### src/rtl/grad_pkg.sv
// Shared constants for the gradient/orientation path.
//   TANxx_Q8  : tan(20/40/60/80 deg) scaled by 256, used as sector thresholds
//   NUM_BINS  : unsigned orientation bins over 0..180 deg (20 deg each)
//   BIN_WIDTH : width of a bin index
//   kernel_px : bit offset of pixel P(r,c) inside a flattened 3x3 window
package grad_pkg;

    localparam int TAN20_Q8  = 93;
    localparam int TAN40_Q8  = 215;
    localparam int TAN60_Q8  = 443;
    localparam int TAN80_Q8  = 1452;

    localparam int NUM_BINS  = 9;
    localparam int BIN_WIDTH = 4;
    localparam int KBLK_W    = 3;

    // r=0 is the newest (bottom) row, c=0 the oldest (left) column.
    function automatic int kernel_px(input int r, input int c, input int bw = 8);
        return (r * KBLK_W + c) * bw;
    endfunction

endpackage

### src/rtl/grad_bin_unit_orient_bin.sv
// orient_bin: purely combinational unsigned-orientation binning.
//   i_gx, i_gy : signed gradients, GW bits (two's complement)
//   o_bin      : bin 0..NUM_BINS-1, 20 deg per bin over 0..180 deg
// The vector is folded into the right half-plane (gx >= 0) so only the
// first/fourth quadrants need resolving; the sector count k comes from
// comparing |gy|/gx against tan thresholds in Q8 without a divider.
module orient_bin
    import grad_pkg::*;
#(
    parameter int GW = 9
) (
    input  logic [GW-1:0]        i_gx,
    input  logic [GW-1:0]        i_gy,
    output logic [BIN_WIDTH-1:0] o_bin
);

    localparam int PW = 2 * (GW - 1) + 4;

    logic signed [GW-1:0] w_gx;
    logic signed [GW-1:0] w_gy;
    logic signed [GW-1:0] w_gxf;
    logic signed [GW-1:0] w_gyf;
    logic        [GW-1:0] w_a;
    logic        [GW-1:0] w_b;
    logic        [PW-1:0] w_a_sc;
    logic        [2:0]    w_k;

    assign w_gx  = $signed(i_gx);
    assign w_gy  = $signed(i_gy);

    // Fold by 180 deg when gx < 0; unsigned orientation is unchanged.
    assign w_gxf = w_gx[GW-1] ? -w_gx : w_gx;
    assign w_gyf = w_gx[GW-1] ? -w_gy : w_gy;
    assign w_b   = w_gxf;
    assign w_a   = w_gyf[GW-1] ? -w_gyf : w_gyf;
    assign w_a_sc = PW'(w_a) << 8;

    function automatic logic ge_tan(input logic [PW-1:0] a_sc,
                                    input logic [GW-1:0] b,
                                    input int            t);
        return a_sc >= (PW'(b) * PW'(t));
    endfunction

    assign w_k = 3'(ge_tan(w_a_sc, w_b, TAN20_Q8)) + 3'(ge_tan(w_a_sc, w_b, TAN40_Q8))
               + 3'(ge_tan(w_a_sc, w_b, TAN60_Q8)) + 3'(ge_tan(w_a_sc, w_b, TAN80_Q8));

    always_comb begin
        o_bin = '0;
        // A zero vector would otherwise pass every threshold (0 >= 0).
        if (w_gx == '0 && w_gy == '0)
            o_bin = '0;
        else if (!w_gyf[GW-1])
            o_bin = BIN_WIDTH'(w_k);
        else
            o_bin = BIN_WIDTH'(NUM_BINS - 1) - BIN_WIDTH'(w_k);
    end

endmodule

### src/rtl/grad_bin_unit.sv
// grad_bin_unit: sink of the 3x3 kernel stream; emits gradient magnitude
// and 9-bin unsigned orientation per window.
//   clk, rst       : clock, asynchronous active-low reset
//   k_valid/k_ready: kernel handshake; k_border flags line-border windows
//   kernel         : flattened window, P(r,c) at kernel_px(r,c)
//   g_valid/g_ready: output handshake
//   g_mag, g_bin   : |gx|+|gy| and orientation bin; g_border marks border beats
// Stage 1 registers central differences, stage 2 registers mag/bin.
// Each stage loads when empty or when the stage after it drains, giving
// full throughput with a two-beat capacity under backpressure.
module grad_bin_unit
    import grad_pkg::*;
#(
    parameter int BUFFER_WIDTH = 8,
    parameter int BLOCK_WIDTH  = 3,
    parameter int BLOCK_HEIGHT = 3,
    parameter int KERNEL_WIDTH = BLOCK_WIDTH * BLOCK_HEIGHT * BUFFER_WIDTH,
    parameter int MAG_WIDTH    = BUFFER_WIDTH + 1
) (
    input  logic                    clk,
    input  logic                    rst,
    input  logic                    k_valid,
    input  logic                    k_border,
    input  logic [KERNEL_WIDTH-1:0] kernel,
    output logic                    k_ready,
    output logic                    g_valid,
    input  logic                    g_ready,
    output logic [MAG_WIDTH-1:0]    g_mag,
    output logic [BIN_WIDTH-1:0]    g_bin,
    output logic                    g_border
);

    localparam int GW = BUFFER_WIDTH + 1;

    if (BLOCK_WIDTH != 3 || BLOCK_HEIGHT != 3) begin : g_bad_geom
        $error("grad_bin_unit supports only 3x3 kernels");
    end

    logic [BUFFER_WIDTH-1:0] w_p10, w_p12, w_p01, w_p21;
    logic [GW-1:0]           w_gx, w_gy;
    logic                    w_s1_load, w_s2_load;
    logic [GW-1:0]           w_abs_gx, w_abs_gy;
    logic [MAG_WIDTH-1:0]    w_mag;
    logic [BIN_WIDTH-1:0]    w_bin;
    logic                    w_unused;

    logic                    r_s1_valid, r_s1_border;
    logic [GW-1:0]           r_s1_gx, r_s1_gy;
    logic                    r_s2_valid, r_border;
    logic [MAG_WIDTH-1:0]    r_mag;
    logic [BIN_WIDTH-1:0]    r_bin;

    assign w_p10 = kernel[kernel_px(1, 0, BUFFER_WIDTH) +: BUFFER_WIDTH];
    assign w_p12 = kernel[kernel_px(1, 2, BUFFER_WIDTH) +: BUFFER_WIDTH];
    assign w_p01 = kernel[kernel_px(0, 1, BUFFER_WIDTH) +: BUFFER_WIDTH];
    assign w_p21 = kernel[kernel_px(2, 1, BUFFER_WIDTH) +: BUFFER_WIDTH];
    // Corner and centre pixels do not contribute to central differences.
    assign w_unused = ^kernel;

    // One extra bit makes the difference of two unsigned pixels exact.
    assign w_gx = {1'b0, w_p12} - {1'b0, w_p10};
    assign w_gy = {1'b0, w_p01} - {1'b0, w_p21};

    assign w_s2_load = !r_s2_valid || g_ready;
    assign w_s1_load = !r_s1_valid || w_s2_load;
    assign k_ready   = w_s1_load;

    assign w_abs_gx = r_s1_gx[GW-1] ? -r_s1_gx : r_s1_gx;
    assign w_abs_gy = r_s1_gy[GW-1] ? -r_s1_gy : r_s1_gy;
    assign w_mag    = MAG_WIDTH'(w_abs_gx) + MAG_WIDTH'(w_abs_gy);

    orient_bin #(.GW(GW)) u_orient_bin (
        .i_gx  (r_s1_gx),
        .i_gy  (r_s1_gy),
        .o_bin (w_bin)
    );

    always_ff @(posedge clk or negedge rst) begin
        if (!rst) begin
            r_s1_valid  <= 1'b0;
            r_s1_border <= 1'b0;
            r_s1_gx     <= '0;
            r_s1_gy     <= '0;
            r_s2_valid  <= 1'b0;
            r_border    <= 1'b0;
            r_mag       <= '0;
            r_bin       <= '0;
        end else begin
            if (w_s1_load) begin
                r_s1_valid  <= k_valid;
                r_s1_border <= k_border;
                r_s1_gx     <= w_gx;
                r_s1_gy     <= w_gy;
            end
            if (w_s2_load) begin
                r_s2_valid <= r_s1_valid;
                r_border   <= r_s1_border;
                // Border beats still flow so downstream raster counts line up.
                r_mag      <= r_s1_border ? '0 : w_mag;
                r_bin      <= r_s1_border ? '0 : w_bin;
            end
        end
    end

    assign g_valid  = r_s2_valid;
    assign g_mag    = r_mag;
    assign g_bin    = r_bin;
    assign g_border = r_border;

endmodule

### config.mk
export PLATFORM = ihp-sg13g2
export DESIGN_NAME = grad_bin_unit
export DESIGN_NICKNAME = d
export VERILOG_FILES = /design/src/rtl/grad_pkg.sv /design/src/rtl/grad_bin_unit_orient_bin.sv /design/src/rtl/grad_bin_unit.sv
export SDC_FILE = /design/constraint.sdc
export NUM_CORES = 1
export LEC_CHECK = 0
export BUFFER_PORTS_ARGS = -buffer_cell sg13g2_buf_2
export CAP_MARGIN = 10
export CORE_MARGIN = 20
export CORE_UTILIZATION = 51
export CTS_BUF_LIST = sg13g2_buf_4
export DETAILED_ROUTE_END_ITERATION = 7
export PLACE_DENSITY = 0.68
export SLEW_MARGIN = 20
export SYNTH_ARGS = -nofsm -noshare
export SYNTH_HDL_FRONTEND = slang
export SYNTH_HIERARCHICAL = 1
export SYNTH_SLANG_ARGS = --single-unit
### constraint.sdc
create_clock -name clk -period 5.6 [get_ports clk]
set_clock_uncertainty 0.15 [all_clocks]
set_input_delay 0.56 -clock clk [delete_from_list [all_inputs] [get_ports clk]]
set_output_delay 0.56 -clock clk [all_outputs]
set_load 0.01 [all_outputs]
### ihp-sg13g2_excerpts/config.mk
# Excerpt of ihp-sg13g2/config.mk
# The design's config.mk overrides what is set with ?=.
export DONT_USE_CELLS += \
sg13g2_lgcp_1 \
sg13g2_sighold \
sg13g2_slgcp_1 \
sg13g2_dfrbp_2
export MIN_ROUTING_LAYER    ?= Metal2
export MAX_ROUTING_LAYER    ?= Metal5
### ihp-sg13g2_excerpts/tech.lef
# Excerpt of ihp-sg13g2/lef/sg13g2_tech.lef
LAYER Metal1
  TYPE ROUTING ;
  DIRECTION HORIZONTAL ;
  PITCH 0.42 ;
  WIDTH 0.16 ;
END Metal1
LAYER Metal2
  TYPE ROUTING ;
  DIRECTION VERTICAL ;
  PITCH 0.48 ;
  WIDTH 0.20 ;
END Metal2
LAYER Metal3
  TYPE ROUTING ;
  DIRECTION HORIZONTAL ;
  PITCH 0.42 ;
  WIDTH 0.20 ;
END Metal3
LAYER Metal4
  TYPE ROUTING ;
  DIRECTION VERTICAL ;
  PITCH 0.48 ;
  WIDTH 0.20 ;
END Metal4
LAYER Metal5
  TYPE ROUTING ;
  DIRECTION HORIZONTAL ;
  PITCH 0.42 ;
  WIDTH 0.20 ;
END Metal5
# Excerpt of ihp-sg13g2/lef/sg13g2_stdcell.lef
SITE CoreSite
  CLASS CORE ;
  SIZE 0.48 BY 3.78 ;
END CoreSite
### ihp-sg13g2_excerpts/setRC.tcl
# Excerpt of ihp-sg13g2/setRC.tcl
# Resistance in kohm and capacitance in pF, per um of wire. Final timing uses extracted values instead.
set_layer_rc -layer Metal2 -resistance 2.53519E-03 -capacitance 1.69121E-04
set_layer_rc -layer Metal3 -resistance 1.54329E-03 -capacitance 1.82832E-04
set_layer_rc -layer Metal4 -resistance 6.31424E-04 -capacitance 1.66454E-04
set_layer_rc -layer Metal5 -resistance 6.84051E-04 -capacitance 8.57431E-05
set_wire_rc -signal -resistance 2.07259E-03 -capacitance 1.73072E-04
set_wire_rc -clock -resistance 2.48603E-03 -capacitance 1.44812E-04
### ihp-sg13g2_excerpts/cells.lib
/* An excerpt, not the whole library; the values are those that the flow read. Cells: for some kinds
   of gate, the type with the most total area after synthesis of run 1. Some cells of the worst
   setup path after synthesis of run 1 are included. Some of that path's arcs have their delay
   table, in full. Further tables are examples, with their first few index points only. Other cells,
   attributes and tables are omitted. */
/* ihp-sg13g2/lib/sg13g2_stdcell_typ_1p20V_25C.lib */
library (sg13g2_stdcell_typ_1p20V_25C) {
  delay_model : table_lookup;
  capacitive_load_unit (1,pf);
  leakage_power_unit : "1pW";
  time_unit : "1ns";
  voltage_unit : "1V";
  nom_temperature : 25;
  nom_voltage : 1.2;
  operating_conditions (sg13g2_stdcell_typ_1p20V_25C) {
    process : 1;
    temperature : 25;
    voltage : 1.2;
  }
  power_lut_template (POWER_7x7ds1) {
    variable_1 : input_transition_time;
    variable_2 : total_output_net_capacitance;
  }
  lu_table_template (TIMING_DELAY_7x7ds1) {
    variable_1 : input_net_transition;
    variable_2 : total_output_net_capacitance;
  }
  cell (sg13g2_a21oi_1) {
    area : 9.072;
    cell_leakage_power : 114.477;
    pin (Y) {
      direction : "output";
      function : "!((A1*A2)+B1)";
    }
    pin (A1) {
      direction : "input";
      capacitance : 0.00301392;
    }
    pin (A2) {
      direction : "input";
      capacitance : 0.00304949;
    }
    pin (B1) {
      direction : "input";
      capacitance : 0.00287829;
    }
  }
  cell (sg13g2_buf_8) {
    area : 23.5872;
    pin (X) {
      direction : "output";
      function : "A";
      timing () {
        related_pin : "A";
        timing_sense : positive_unate;
        timing_type : combinational;
        cell_rise (TIMING_DELAY_7x7ds1) {
          index_1 ("0.0186, 0.0966, 0.174, 0.3294, 0.6408, 1.263, 2.5074");
          index_2 ("0.001, 0.1872, 0.312, 0.5184, 0.864, 1.44, 2.4");
          values ( \
            "0.0558704, 0.128711, 0.172578, 0.244419, 0.365035, 0.565099, 0.898737", \
            "0.0936785, 0.167695, 0.211413, 0.283443, 0.403843, 0.604508, 0.938082", \
            "0.118276, 0.194256, 0.23788, 0.309986, 0.430223, 0.630608, 0.964049", \
            "0.153844, 0.234287, 0.277558, 0.348997, 0.468887, 0.668695, 1.00243", \
            "0.202884, 0.292883, 0.335451, 0.406911, 0.526009, 0.725633, 1.05896", \
            "0.269509, 0.377137, 0.419155, 0.489546, 0.608051, 0.806617, 1.13888", \
            "0.359444, 0.487487, 0.536873, 0.606497, 0.725066, 0.923544, 1.25452" \
          );
        }
      }
    }
    pin (A) {
      direction : "input";
      capacitance : 0.00856578;
    }
  }
  cell (sg13g2_dfrbpq_1) {
    area : 48.9888;
    cell_leakage_power : 510.516;
    pin (Q) {
      direction : "output";
      function : "IQ";
    }
    pin (CLK) {
      direction : "input";
      capacitance : 0.00276968;
    }
    pin (D) {
      direction : "input";
      capacitance : 0.00141962;
    }
    pin (RESET_B) {
      direction : "input";
      capacitance : 0.00508666;
    }
    ff (IQ,IQN) {
      clear : "RESET_B'";
      clocked_on : "CLK";
      next_state : "D";
    }
  }
  cell (sg13g2_nand2_1) {
    area : 7.2576;
    cell_leakage_power : 81.2456;
    pin (Y) {
      direction : "output";
      function : "!(A*B)";
    }
    pin (A) {
      direction : "input";
      capacitance : 0.00288593;
    }
    pin (B) {
      direction : "input";
      capacitance : 0.00297812;
    }
  }
  cell (sg13g2_o21ai_1) {
    area : 9.072;
    cell_leakage_power : 126.64;
    pin (Y) {
      direction : "output";
      function : "!((A1+A2)*B1)";
      timing () {
        related_pin : "A2";
        timing_sense : negative_unate;
        timing_type : combinational;
        cell_rise (TIMING_DELAY_7x7ds1) {
          index_1 ("0.0186, 0.0966, 0.174, 0.3294, 0.6408, 1.263, 2.5074");
          index_2 ("0.001, 0.0234, 0.039, 0.0648, 0.108, 0.18, 0.3");
          values ( \
            "0.0584838, 0.216364, 0.323736, 0.501108, 0.797254, 1.29094, 2.11355", \
            "0.0878974, 0.251992, 0.359716, 0.537206, 0.834034, 1.32767, 2.1505", \
            "0.108542, 0.286795, 0.394957, 0.572486, 0.869307, 1.3633, 2.186", \
            "0.138326, 0.351492, 0.466028, 0.646014, 0.942668, 1.43697, 2.25916", \
            "0.182284, 0.454787, 0.590403, 0.787454, 1.09313, 1.58775, 2.4096", \
            "0.246029, 0.602823, 0.773941, 1.01491, 1.36082, 1.8818, 2.7062", \
            "0.341258, 0.812032, 1.03885, 1.34698, 1.78162, 2.39048, 3.28783" \
          );
        }
      }
      internal_power () {
        related_pin : "B1";
        rise_power (POWER_7x7ds1) {
          index_1 ("0.0186, 0.0966, 0.174");
          index_2 ("0.001, 0.0234");
          values ( \
            "0.00172614, 0.00224959", \
            "0.00156982, 0.00200902", \
            "0.00172095, 0.00186158" \
          );
        }
      }
    }
    pin (A1) {
      direction : "input";
      capacitance : 0.00337155;
    }
    pin (A2) {
      direction : "input";
      capacitance : 0.0033406;
    }
    pin (B1) {
      direction : "input";
      capacitance : 0.00320963;
    }
  }
  cell (sg13g2_xnor2_1) {
    area : 14.5152;
    cell_leakage_power : 194.767;
    pin (Y) {
      direction : "output";
      function : "!(A^B)";
      internal_power () {
        related_pin : "B";
        rise_power (POWER_7x7ds1) {
          index_1 ("0.0186, 0.0966, 0.174");
          index_2 ("0.001, 0.0234, 0.039");
          values ( \
            "0.00795466, 0.0079216, 0.00774113", \
            "0.00761747, 0.00777512, 0.00773681", \
            "0.00762305, 0.00778906, 0.00773407" \
          );
        }
      }
    }
    pin (A) {
      direction : "input";
      capacitance : 0.00562179;
    }
    pin (B) {
      direction : "input";
      capacitance : 0.00508831;
    }
  }
}
### Cells and area after synthesis of run 1, for the excerpt's cell types

Cells by type
* xnor2_1: number 177, total area 2569.2 um^2
* o21ai_1: number 231, total area 2095.6 um^2
* dfrbpq_1: number 35, total area 1714.6 um^2
* nand2_1: number 175, total area 1270.1 um^2
* a21oi_1: number 138, total area 1251.9 um^2
* buf_8: number 19, total area 448.2 um^2
* other types (36): number 1168, total area 11746.0 um^2
* total: number 1943, total area 21095.6 um^2

### Cell delays on the worst setup path before layout of run 1

No wires, ideal clock.

* path kind: reg-to-reg
* launch clock arrival: 0.0000 ns

Arc by arc
* dfrbpq_1: pins CLK -> Q, edge in and out rise -> fall, input slew 0.0000 ns, fanout 8, load capacitance 0.0344 pF, arc delay 0.2246 ns, output arrival 0.2246 ns
* buf_8: pins A -> X, edge in and out fall -> fall, input slew 0.1115 ns, fanout 8, load capacitance 0.0307 pF, arc delay 0.1156 ns, output arrival 0.3402 ns
* nor4_2: pins B -> Y, edge in and out fall -> rise, input slew 0.0302 ns, fanout 3, load capacitance 0.0183 pF, arc delay 0.2143 ns, output arrival 0.5545 ns
* buf_8: pins A -> X, edge in and out rise -> rise, input slew 0.2130 ns, fanout 10, load capacitance 0.0356 pF, arc delay 0.1415 ns, output arrival 0.6960 ns
* a21oi_1: pins A1 -> Y, edge in and out rise -> fall, input slew 0.0396 ns, fanout 2, load capacitance 0.0101 pF, arc delay 0.0874 ns, output arrival 0.7835 ns
* xnor2_1: pins B -> Y, edge in and out fall -> fall, input slew 0.0911 ns, fanout 1, load capacitance 0.0026 pF, arc delay 0.1083 ns, output arrival 0.8917 ns
* buf_2: pins A -> X, edge in and out fall -> fall, input slew 0.0417 ns, fanout 6, load capacitance 0.0249 pF, arc delay 0.1041 ns, output arrival 0.9958 ns
* xnor2_1: pins A -> Y, edge in and out fall -> rise, input slew 0.0508 ns, fanout 3, load capacitance 0.0164 pF, arc delay 0.1580 ns, output arrival 1.1537 ns
* xnor2_1: pins A -> Y, edge in and out rise -> rise, input slew 0.1650 ns, fanout 1, load capacitance 0.0027 pF, arc delay 0.1278 ns, output arrival 1.2816 ns
* buf_2: pins A -> X, edge in and out rise -> rise, input slew 0.0681 ns, fanout 6, load capacitance 0.0219 pF, arc delay 0.1121 ns, output arrival 1.3936 ns
* mux2_1: pins S -> X, edge in and out rise -> fall, input slew 0.0570 ns, fanout 1, load capacitance 0.0028 pF, arc delay 0.1605 ns, output arrival 1.5541 ns
* nand3_1: pins A -> Y, edge in and out fall -> rise, input slew 0.0360 ns, fanout 1, load capacitance 0.0039 pF, arc delay 0.0396 ns, output arrival 1.5937 ns
* (+5 left out)
* nor3_2: pins C -> Y, edge in and out rise -> fall, input slew 0.1830 ns, fanout 5, load capacitance 0.0161 pF, arc delay 0.0894 ns, output arrival 2.2836 ns
* xor2_1: pins A -> X, edge in and out fall -> fall, input slew 0.0666 ns, fanout 2, load capacitance 0.0058 pF, arc delay 0.1188 ns, output arrival 2.4024 ns
* a221oi_1: pins A2 -> Y, edge in and out fall -> rise, input slew 0.0677 ns, fanout 2, load capacitance 0.0060 pF, arc delay 0.1822 ns, output arrival 2.5847 ns
* a22oi_1: pins A1 -> Y, edge in and out rise -> fall, input slew 0.1442 ns, fanout 2, load capacitance 0.0060 pF, arc delay 0.1146 ns, output arrival 2.6993 ns
* o21ai_1: pins A2 -> Y, edge in and out fall -> rise, input slew 0.0813 ns, fanout 3, load capacitance 0.0112 pF, arc delay 0.1563 ns, output arrival 2.8556 ns
* a21oi_2: pins A1 -> Y, edge in and out rise -> fall, input slew 0.1505 ns, fanout 1, load capacitance 0.0032 pF, arc delay 0.0814 ns, output arrival 2.9370 ns
* o21ai_1: pins A2 -> Y, edge in and out fall -> rise, input slew 0.0521 ns, fanout 2, load capacitance 0.0064 pF, arc delay 0.1101 ns, output arrival 3.0472 ns
* nand3_1: pins A -> Y, edge in and out rise -> fall, input slew 0.1059 ns, fanout 1, load capacitance 0.0027 pF, arc delay 0.0829 ns, output arrival 3.1301 ns
* a21o_1: pins A1 -> X, edge in and out fall -> fall, input slew 0.0633 ns, fanout 2, load capacitance 0.0062 pF, arc delay 0.1240 ns, output arrival 3.2541 ns
* o21ai_1: pins A2 -> Y, edge in and out fall -> rise, input slew 0.0372 ns, fanout 1, load capacitance 0.0031 pF, arc delay 0.0808 ns, output arrival 3.3348 ns
* nand2b_1: pins B -> Y, edge in and out rise -> fall, input slew 0.0727 ns, fanout 1, load capacitance 0.0032 pF, arc delay 0.0640 ns, output arrival 3.3988 ns
* o21ai_1: pins A2 -> Y, edge in and out fall -> rise, input slew 0.0388 ns, fanout 1, load capacitance 0.0014 pF, arc delay 0.0690 ns, output arrival 3.4678 ns

* arrival time: 3.4678 ns
* required time: 5.3220 ns
* setup slack: 1.8542 ns

==> results of run 1 <==
## sequential cells by signal, indices dropped and copies added (netlist names)
| signal | cells |
|---|---|
| g_border | 1 |
| g_bin | 4 |
| g_valid | 1 |
| r_s1_gy | 9 |
| r_s1_gx | 9 |
| r_s1_border | 1 |
| r_s1_valid | 1 |
| g_mag | 9 |
## tightest hold or removal path, cell delays in order, from the launching register on
cell,delay (ns)
dfrbpq_1,0.18
nand2_1,0.04
o21ai_1,0.04
## metrics by stage
step	cell area [um^2]	hold WS, ns	std cells	worst slack, ns	util (%)
2_1_floorplan	21100	0.134	1943	1.85	-
3_3_place_gp	20300	0.126	1909	0.981	49.9
3_5_place_dp	20300	0.129	1909	0.821	49.9
4_1_cts	20400	0.141	1923	0.805	50.3
5_1_grt	20400	0.158	1923	0.309	50.3
6_report	20400	0.137	1923	0.724	50.3
## cells by family after synthesis
group | Yosys count
AO/OA/AOI/OAI | 553
XOR/XNOR | 234
buffers and inverters | 283
flip-flops | 35
multiplexers | 25
AND/OR/NAND/NOR | 813
## final timing paths
| check | endpoint | slack (ns) | cells past startpoint |
|---|---|---|---|
| worst max-delay path | g_bin[1]$_DFFE_PN0P_ | 0.72 | 25 |
| worst min-delay path | g_mag[2]$_DFFE_PN0P_ | 0.14 | 2 |
| worst max register to register | g_bin[1]$_DFFE_PN0P_ | 0.72 | 25 |
| worst min register to register | g_mag[2]$_DFFE_PN0P_ | 0.14 | 2 |
| max in group asynchronous | r_s1_gx[6]$_DFFE_PN0P_ | 4.14 | 4 |
| min in group asynchronous | g_bin[3]$_DFFE_PN0P_ | 0.40 | 1 |
## cell type report
type	instances	area, um^2
Sequential cell	35	1710
Multi-Input combinational cell	1625	16700
Inverter	47	259
Clock buffer	9	131
Timing Repair Buffer	202	1570
Clock inverter	5	27.2
Fill cell	2599	20200
## routing by layer
| metal | routed length, um | vias to the layer above | track usage (%) |
|---|---|---|---|
| Metal5 | 208 | - | 0.0590 |
| Metal4 | 5190 | 40 | 0.514 |
| Metal3 | 25100 | 828 | 19.9 |
| Metal2 | 24400 | 6427 | 28.6 |
| Metal1 | - | 6664 | - |
## synth_stat cells, types with 2 or more instances
| master | instances | area (um^2) |
|---|---|---|
| o21ai_1 | 231 | 2100 |
| xnor2_1 | 177 | 2570 |
| nand2_1 | 175 | 1270 |
| nor2_1 | 171 | 1240 |
| a21oi_1 | 138 | 1250 |
| buf_1 | 126 | 914 |
| nand3_1 | 81 | 735 |
| nand2b_1 | 77 | 699 |
| a221oi_1 | 68 | 987 |
| buf_2 | 61 | 553 |
| nor2b_1 | 61 | 553 |
| a22oi_1 | 59 | 640 |
| xor2_1 | 57 | 827 |
| nor3_1 | 53 | 481 |
| a21o_1 | 52 | 660 |
| and2_1 | 48 | 435 |
| inv_1 | 45 | 245 |
| dfrbpq_1 | 35 | 1710 |
| or2_1 | 31 | 281 |
| buf_4 | 29 | 421 |
| nand4_1 | 25 | 272 |
| mux2_1 | 23 | 417 |
| and3_1 | 20 | 254 |
| buf_8 | 19 | 448 |
| nor4_1 | 18 | 196 |
| or3_1 | 16 | 203 |
| and4_1 | 9 | 131 |
| nand3b_1 | 9 | 114 |
| a21oi_2 | 5 | 72.6 |
| nor4_2 | 4 | 87.1 |
| or4_1 | 4 | 58.1 |
| nand2_2 | 3 | 32.7 |
| nor3_2 | 3 | 49.0 |
| inv_2 | 2 | 14.5 |
==> results.md, run 1 <==
* Worst endpoint data arrival time at around 4.8 ns
* # setup viols final at 0
* Post CTS Setup Buffer Count at 0
* TAP cells at 0
* Fin crit period at roughly 5 ns
* WL final at 54,900 um
* RePlAce Congestion at roughly 0.64
* Initial antenna violation count at 0
* Post-synthesis mux area share at 2.25%
* Syn. warnings at 4
* Flops & latches, synth at 35
* Core outline area at 40,700 um^2
* Max-slew violations at 0
* Critical path type: reg -> reg
* Worst min path class: reg -> reg
* Mean Syn Cell Area at between 10 and 15 um^2
* Row count at 53
* Max stage delay on crit path at around 0.35 ns
* Net Count, Synth at roughly 2,000
* Post-CTS sizing at 0
* Final hold violations at 0
* Initial core utilization at slightly above 50%
* Family with the most delay on the worst path: compound AO/OA/AOI/OAI gates
* DR iter-0 viols at between 1,500 and 2,000
* Sequential fraction of the synthesis area at under 10%
* Xor and xnor area share after synthesis at between 10% and 20%
* Required @ worst endpoint at around 5.5 ns
* Largest net degree at the start of global routing at 9
* Global route total overflow at 0
* Avg Vias per Cell at between 7 and 8
* Root buffer cell: buf_4
* Nets at roughly 2,000
* Gr usage total at between 10% and 20%
* Largest family of logic cells by synthesized area: simple AND/OR/NAND/NOR gates
* Die Height at around 240 um
* RSZ-0062 raised after global routing: false
* Reg clk slew, reported paths at approximately 0.04 ns
* Worst Hold Launch: g_mag[2]$_DFFE_PN0P_
* Pins over their fanout limit at 0
* Worst Setup SP: r_s1_gx[1]$_DFFE_PN0P_
* Status: finished, final reports clean
* H-tree levels at 3
* Via count at between 10,000 and 15,000
* Crit share post-route at between 80% and 90%
* DR WL/cell at around 29 um
* Compound-gate portion of the synthesized area at a little over a quarter
* Fmax achieved at just over 200 MHz
* Die footprint at about 60,000 um^2
* Most common cell after layout, fill and taps aside: o21ai_1
* Layout cell share with drive strength beyond 1 at around 4.6%
* MaxCap Viol Count at 0
* Slowest stage cell, crit path: xnor2_1
* Post-Syn Area at 21,100 um^2
* WP buf/inv at 4
* Library cells used by synthesis at between 40 and 50
* Crit end category: flip-flop
* Startpoint types: flip-flop
* Chip width at 243 um
* Setup_tns at 0 ns
* Post-route ant nets at 0
* # DRC at 0
* PortBufs at between 50 and 60
* CTS Buffer Depth at 2
* Num CTS Buffers at 9
* First-pass GRT wire length at 84,200 um
* Hpwl dp at ~46,000 um
* CTS tree: done
* Simple-gate share of the synthesized area at approximately a third
* DRT Pass-1 Iters at 5
* Launching point of the worst reg2reg path: r_s1_gx[1]$_DFFE_PN0P_
* Crit-path max FO at 8
* Io pins at between 90 and 100
* Worst-Skew Late Latency at approximately 0.22 ns
* Diodes inserted at 0
* Clk sink count at 35
* Tightest Pin Transition at slightly below 0.6 ns
* Max transition margin at roughly 77%
* Gate Count Post-Synth at a little under 2,000
* Most frequent cells in the layout: o21ai_1 (231), xnor2_1 (177), nand2_1 (175)
* Dominant synthesized flop cell: dfrbpq_1
* Most frequent CP cell: o21ai_1
* Vias in the first global route at approximately 13,000
* Hold-fix buffers at CTS at 0
* Area growth syn-to-layout at -3.11%
Power of run 1 is not shown: default switching activity piles up to over one toggle a cycle in this logic, so the estimate is an artifact.
==> run 2: changes to the inputs <==
--- a/config.mk
+++ b/config.mk
@@ -11,6 +11,7 @@
 export CORE_UTILIZATION = 51
 export CTS_BUF_LIST = sg13g2_buf_4
 export DETAILED_ROUTE_END_ITERATION = 7
+export GPL_TIMING_DRIVEN = 0
 export PLACE_DENSITY = 0.68
 export SLEW_MARGIN = 20
 export SYNTH_ARGS = -nofsm -noshare
==> run 2 against run 1 <==
Effect of this change:
- the run now ends with design-rule violations unresolved
- sequential share of layout area down 0.77 points
- cell area up 10%
- die area unchanged
- worst hold slack worse by 0.0051 ns
- non-clock buffer count up 192
- register-to-register slack worse by 0.33 ns
- critical path type unchanged
- highest routed layer unchanged
==> results.md, run 2 (synthesis results as in run 1) <==
* Status: finished with violations
* Failing checks: design-rule violations
* Post-route ant nets at 0 (unchanged)
* Initial antenna violation count at 0 (unchanged)
* Slowest stage cell, crit path: dfrbpq_2
* Startpoint types: flip-flop
* Worst-Skew Late Latency at 0.23 ns (about the same)
* Area growth syn-to-layout at 6.83%
* Gr usage total at 14.3% (+2.3 points)
* Register area at 1720 um^2 (+0.11%)
* Largest net degree at the start of global routing at 9 (unchanged)
* Crit end category: flip-flop
* Io pins at 93 (unchanged)
* Die footprint at 59,200 um^2 (unchanged)
* Critical path type: reg -> reg
* Max transition margin at 81.0% (+4.3 points)
* Max stage delay on crit path at 0.24 ns (-0.11 ns)
* Most common cell after layout, fill and taps aside: o21ai_1
* Num CTS Buffers at 9 (unchanged)
* Global route total overflow at 0 (unchanged)
* Final hold violations at 0 (unchanged)
* Reg clk slew, reported paths at 0.04 ns (about the same)
* Clk sink count at 35 (unchanged)
* # DRC at 8 (+8)
* Fill count at 2,536 (-2.4%)
* Vias in the first global route at 14,100 (+9.0%)
* Row count at 53 (unchanged)
* # setup viols final at 0 (unchanged)
* Crit share post-route at 93.0% (+5.9 points)
* Chip width at 243 um (unchanged)
* Crit-path max FO at 8 (unchanged)
* DRT Pass-1 Iters at 8 (+3)
* Fin crit period at 5.21 ns (+0.332 ns)
* PortBufs at 52 (unchanged)
* Initial core utilization at 51.9% (unchanged)
* Max-slew violations at 0 (unchanged)
* Avg Vias per Cell at 7.10 (-2.2%)
* DR iter-0 viols at 1,512 (-2.2%)
* Hpwl dp at 54,800 um (+18%)
* Tightest Pin Transition at 0.475 ns (-0.107 ns)
* MaxCap Viol Count at 0 (unchanged)
* Layout cell share with drive strength beyond 1 at 10.1% (+5.5 points)
* H-tree levels at 3 (unchanged)
* Area of the multi-input gates at 16,800 um^2 (about the same)
* WL final at 65,200 um (+19%)
* Most frequent CP cell: buf_2
* CTS Buffer Depth at 2 (unchanged)
* Required @ worst endpoint at 5.54 ns (about the same)
* First-pass GRT wire length at 97,200 um (+15%)
* Pins over their fanout limit at 0 (unchanged)
* Nets at 2,189 (+9.6%)
* DR WL/cell at 30.8 um (+7.9%)
* Worst min path class: reg -> reg
* Die Height at 243 um (unchanged)
* Final core occ at 55.4% (+5.2 points)
* Fmax achieved at 192 MHz (-6.4%)
* Root buffer cell: buf_4
* CTS tree: done
* Core outline area at 40,700 um^2 (unchanged)
* TAP cells at 0 (unchanged)
* Worst endpoint data arrival time at 5.15 ns (+0.33 ns)
* Via count at 15,000 (+7.6%)
* Most frequent cells in the layout: o21ai_1 (231), buf_1 (216), xnor2_1 (177)
* Diodes inserted at 0 (unchanged)
* RePlAce Congestion at 0.603 (-6.5%)
==> run 2: cell type report <==
cell class	instances	share of cell area (%)
Clock inverter	5	0.121
Clock buffer	9	0.580
Timing Repair Buffer	158	5.62
Inverter	47	1.15
Buffer	236	10.6
Sequential cell	35	7.62
Multi-Input combinational cell	1625	74.3
==> run 2: through the flow <==
step           std cells  hold WS (ns)  worst slack [ns]  setup TNS, ns  cell area [um^2]
2_1_floorplan       1943         0.134              1.85              0             21100
3_3_place_gp        1995         0.124              1.11              0             21600
3_5_place_dp        2095         0.126            -0.186         -0.306             22300
4_1_cts             2109         0.136            0.0553              0             22500
5_1_grt             2115         0.152          -0.00788       -0.00788             22500
6_report            2115         0.131             0.392              0             22500
==> run 2: final timing paths <==
| check | from | end | slack [ns] | cells past startpoint |
|---|---|---|---|---|
| worst min register to register | g_mag[1]$_DFFE_PN0P_ | g_mag[1]$_DFFE_PN0P_ | 0.13 | 2 |
| min in group asynchronous | rst | g_mag[0]$_DFFE_PN0P_ | 0.56 | 2 |
| worst max register to register | r_s1_gx[8]$_DFFE_PN0P_ | g_bin[1]$_DFFE_PN0P_ | 0.39 | 37 |
| worst min-delay path | g_mag[1]$_DFFE_PN0P_ | g_mag[1]$_DFFE_PN0P_ | 0.13 | 2 |
| worst max-delay path | r_s1_gx[8]$_DFFE_PN0P_ | g_bin[1]$_DFFE_PN0P_ | 0.39 | 37 |
| max in group asynchronous | rst | r_s1_gx[3]$_DFFE_PN0P_ | 4.17 | 4 |
==> run 2: timing repair <==
action	in CTS	in global routing
setup buffers	0	6
pin swaps	0	7
hold buffers	0	0
gates resized for setup	3	15
endpoints found under the setup margin	3	4
==> run 2: critical path: cells and delay by family, from the launching register on <==
| family | cells | cell delay, ns |
|---|---|---|
| mux | 1 | 0.17 |
| xor+xnor | 3 | 0.41 |
| simple gates | 3 | 0.28 |
| buf+inv | 19 | 2.48 |
| flops | 1 | 0.24 |
| compound gates | 11 | 1.29 |
==> run 2: routing by layer <==
layer | vias up | wire [um] | global-route usage (%)
Metal5 | - | 1300 | 0.496
Metal4 | 124 | 7920 | 1.14
Metal3 | 1047 | 29200 | 23.7
Metal2 | 6803 | 26700 | 32.7
Metal1 | 7043 | - | -
Power of run 2 is left out for the same reason.
==> run 3: changes to the inputs <==
--- a/config.mk
+++ b/config.mk
@@ -8,11 +8,10 @@
 export BUFFER_PORTS_ARGS = -buffer_cell sg13g2_buf_2
 export CAP_MARGIN = 10
 export CORE_MARGIN = 20
-export CORE_UTILIZATION = 51
+export CORE_UTILIZATION = 45
 export CTS_BUF_LIST = sg13g2_buf_4
 export DETAILED_ROUTE_END_ITERATION = 7
 export GPL_TIMING_DRIVEN = 0
-export PLACE_DENSITY = 0.68
 export SLEW_MARGIN = 20
 export SYNTH_ARGS = -nofsm -noshare
 export SYNTH_HDL_FRONTEND = slang
==> run 3 against run 2 <==
Effect of this change:
- the flow now finishes without violations
- global-route usage down 1.4 points
- register-to-register slack got worse by 0.02 ns
- first-iteration DRC count rose by 8.8%
- fmax shrank 0.37%
- setup slack got worse by 0.019 ns
- critical path type unchanged
- critical endpoint unchanged
==> results.md, run 3 (synthesis results as in run 1) <==
* Worst-Skew Late Latency at 0.22 ns (about the same)
* First-pass GRT wire length at 98,100 um (+0.88%)
* Layout cell share with drive strength beyond 1 at 10.3% (+0.24 points)
* Final core occ at 49.4% (-6.0 points)
* Fin crit period at 5.23 ns (+0.0194 ns)
* Crit-path max FO at 8 (unchanged)
* Core outline area at 45,700 um^2 (+12%)
* Clk sink count at 35 (unchanged)
* Largest net degree at the start of global routing at 9 (unchanged)
* Max-slew violations at 0 (unchanged)
* DR WL/cell at 31.1 um (+0.85%)
* Worst endpoint data arrival time at 5.17 ns (+0.02 ns)
* Root buffer cell: buf_4
* Die footprint at 65,800 um^2 (+11%)
* Startpoint types: flip-flop
* Critical path type: reg -> reg
* Die Height at 257 um (+5.4%)
* H-tree levels at 3 (unchanged)
* Avg Vias per Cell at 7.11 (+0.19%)
* Area growth syn-to-layout at 7.14%
* # DRC at 0 (-8)
* DRT Pass-1 Iters at 5 (-3)
* Reg clk slew, reported paths at 0.04 ns (about the same)
* Most common cell after layout, fill and taps aside: o21ai_1
* Fmax achieved at 191 MHz (-0.37%)
* RePlAce Congestion at 0.651 (+8.1%)
* Crit end category: flip-flop
* Most frequent CP cell: buf_2
* Row count at 56 (+5.7%)
* Num CTS Buffers at 9 (unchanged)
* # setup viols final at 0 (unchanged)
* PortBufs at 52 (unchanged)
* Gr usage total at 12.9% (-1.4 points)
* Chip width at 257 um (+5.4%)
* TAP cells at 0 (unchanged)
* Hpwl dp at 55,200 um (+0.68%)
* Slowest stage cell, crit path: dfrbpq_2
* Io pins at 93 (unchanged)
* Status: finished, final reports clean
* Pins over their fanout limit at 0 (unchanged)
* Required @ worst endpoint at 5.54 ns (about the same)
* Diodes inserted at 0 (unchanged)
* Worst min path class: reg -> reg
* Via count at 15,100 (+0.57%)
* WL final at 66,000 um (+1.2%)
* Final hold violations at 0 (unchanged)
* Initial core utilization at 46.1% (-5.7 points)
* CTS Buffer Depth at 2 (unchanged)
* Post-route ant nets at 0 (unchanged)
* Nets at 2,197 (+0.37%)
* Crit share post-route at 93.4% (+0.35 points)
* DR iter-0 viols at 1,645 (+8.8%)
* Hold-fix buffers at CTS at 0 (unchanged)
* Most frequent cells in the layout: o21ai_1 (231), buf_1 (218), xnor2_1 (177)
* Global route total overflow at 0 (unchanged)
* CTS tree: done
* Tightest Pin Transition at 0.492 ns (+0.0167 ns)
* Max stage delay on crit path at 0.23 ns (about the same)
* Hold slack final at 0.136 ns (+0.00410 ns)
* Max transition margin at 80.4% (-0.66 points)
* Initial antenna violation count at 0 (unchanged)
* Vias in the first global route at 14,200 (+0.89%)
* MaxCap Viol Count at 0 (unchanged)
-- run 3: per-layer routing --
layer   vias to the layer above  global-route usage, %  wire length, um
Metal1                     7061                      -                -
Metal2                     6830                   29.2            27400
Metal3                     1057                   21.0            29000
Metal4                      155                   1.65             7890
Metal5                        -                  0.653             1650
-- run 3: what timing repair did --
action / 4_1_cts / 5_1_grt
setup buffers: 0 / 13
endpoints found under the setup margin: 3 / 4
pin swaps: 1 / 10
endpoints found under the hold margin: 0 / 0
gates resized for setup: 4 / 19
-- run 3: path summary, 6_finish.rpt --
kind / endpoint / cells after the start / from / slack, ns
max: g_bin[1]$_DFFE_PN0P_ / 37 / r_s1_gx[8]$_DFFE_PN0P_ / 0.37
min: g_mag[2]$_DFFE_PN0P_ / 2 / g_mag[2]$_DFFE_PN0P_ / 0.14
max reg2reg: g_bin[1]$_DFFE_PN0P_ / 37 / r_s1_gx[8]$_DFFE_PN0P_ / 0.37
min reg2reg: g_mag[2]$_DFFE_PN0P_ / 2 / g_mag[2]$_DFFE_PN0P_ / 0.14
max in group asynchronous: r_s1_gy[3]$_DFFE_PN0P_ / 4 / rst / 4.31
min in group asynchronous: r_s1_gy[0]$_DFFE_PN0P_ / 2 / rst / 0.52
-- run 3: per-stage QoR --
step	std cells	TNS (ns)	area, um^2	setup slack [ns]
final	2123	0	22600	0.372
after global routing	2123	-0.00216	22600	-0.00216
after CTS	2110	0	22500	0.101
after detailed placement	2096	-0.592	22300	-0.265
after global placement	1995	0	21600	1.06
after floorplan	1943	0	21100	1.85
-- run 3: critical path, delay by kind of cell, from the launching register on --
kind / cells / cell delay (ns)
buffers and inverters: 17 / 2.32
multiplexers: 1 / 0.18
AND/OR/NAND/NOR: 2 / 0.19
flip-flops: 1 / 0.23
AO/OA/AOI/OAI: 13 / 1.48
XOR/XNOR: 4 / 0.54
-- run 3: final cells by class --
cell class,instances,area [um^2]
fillers,2897,23100
multi-input cells,1625,16700
plain buffers,236,2390
flip-flops and latches,35,1720
repair buffers,166,1340
inverters,47,259
clock buffers,9,131
clock inverters,5,27.2
Power of run 3 is left out for the same reason.
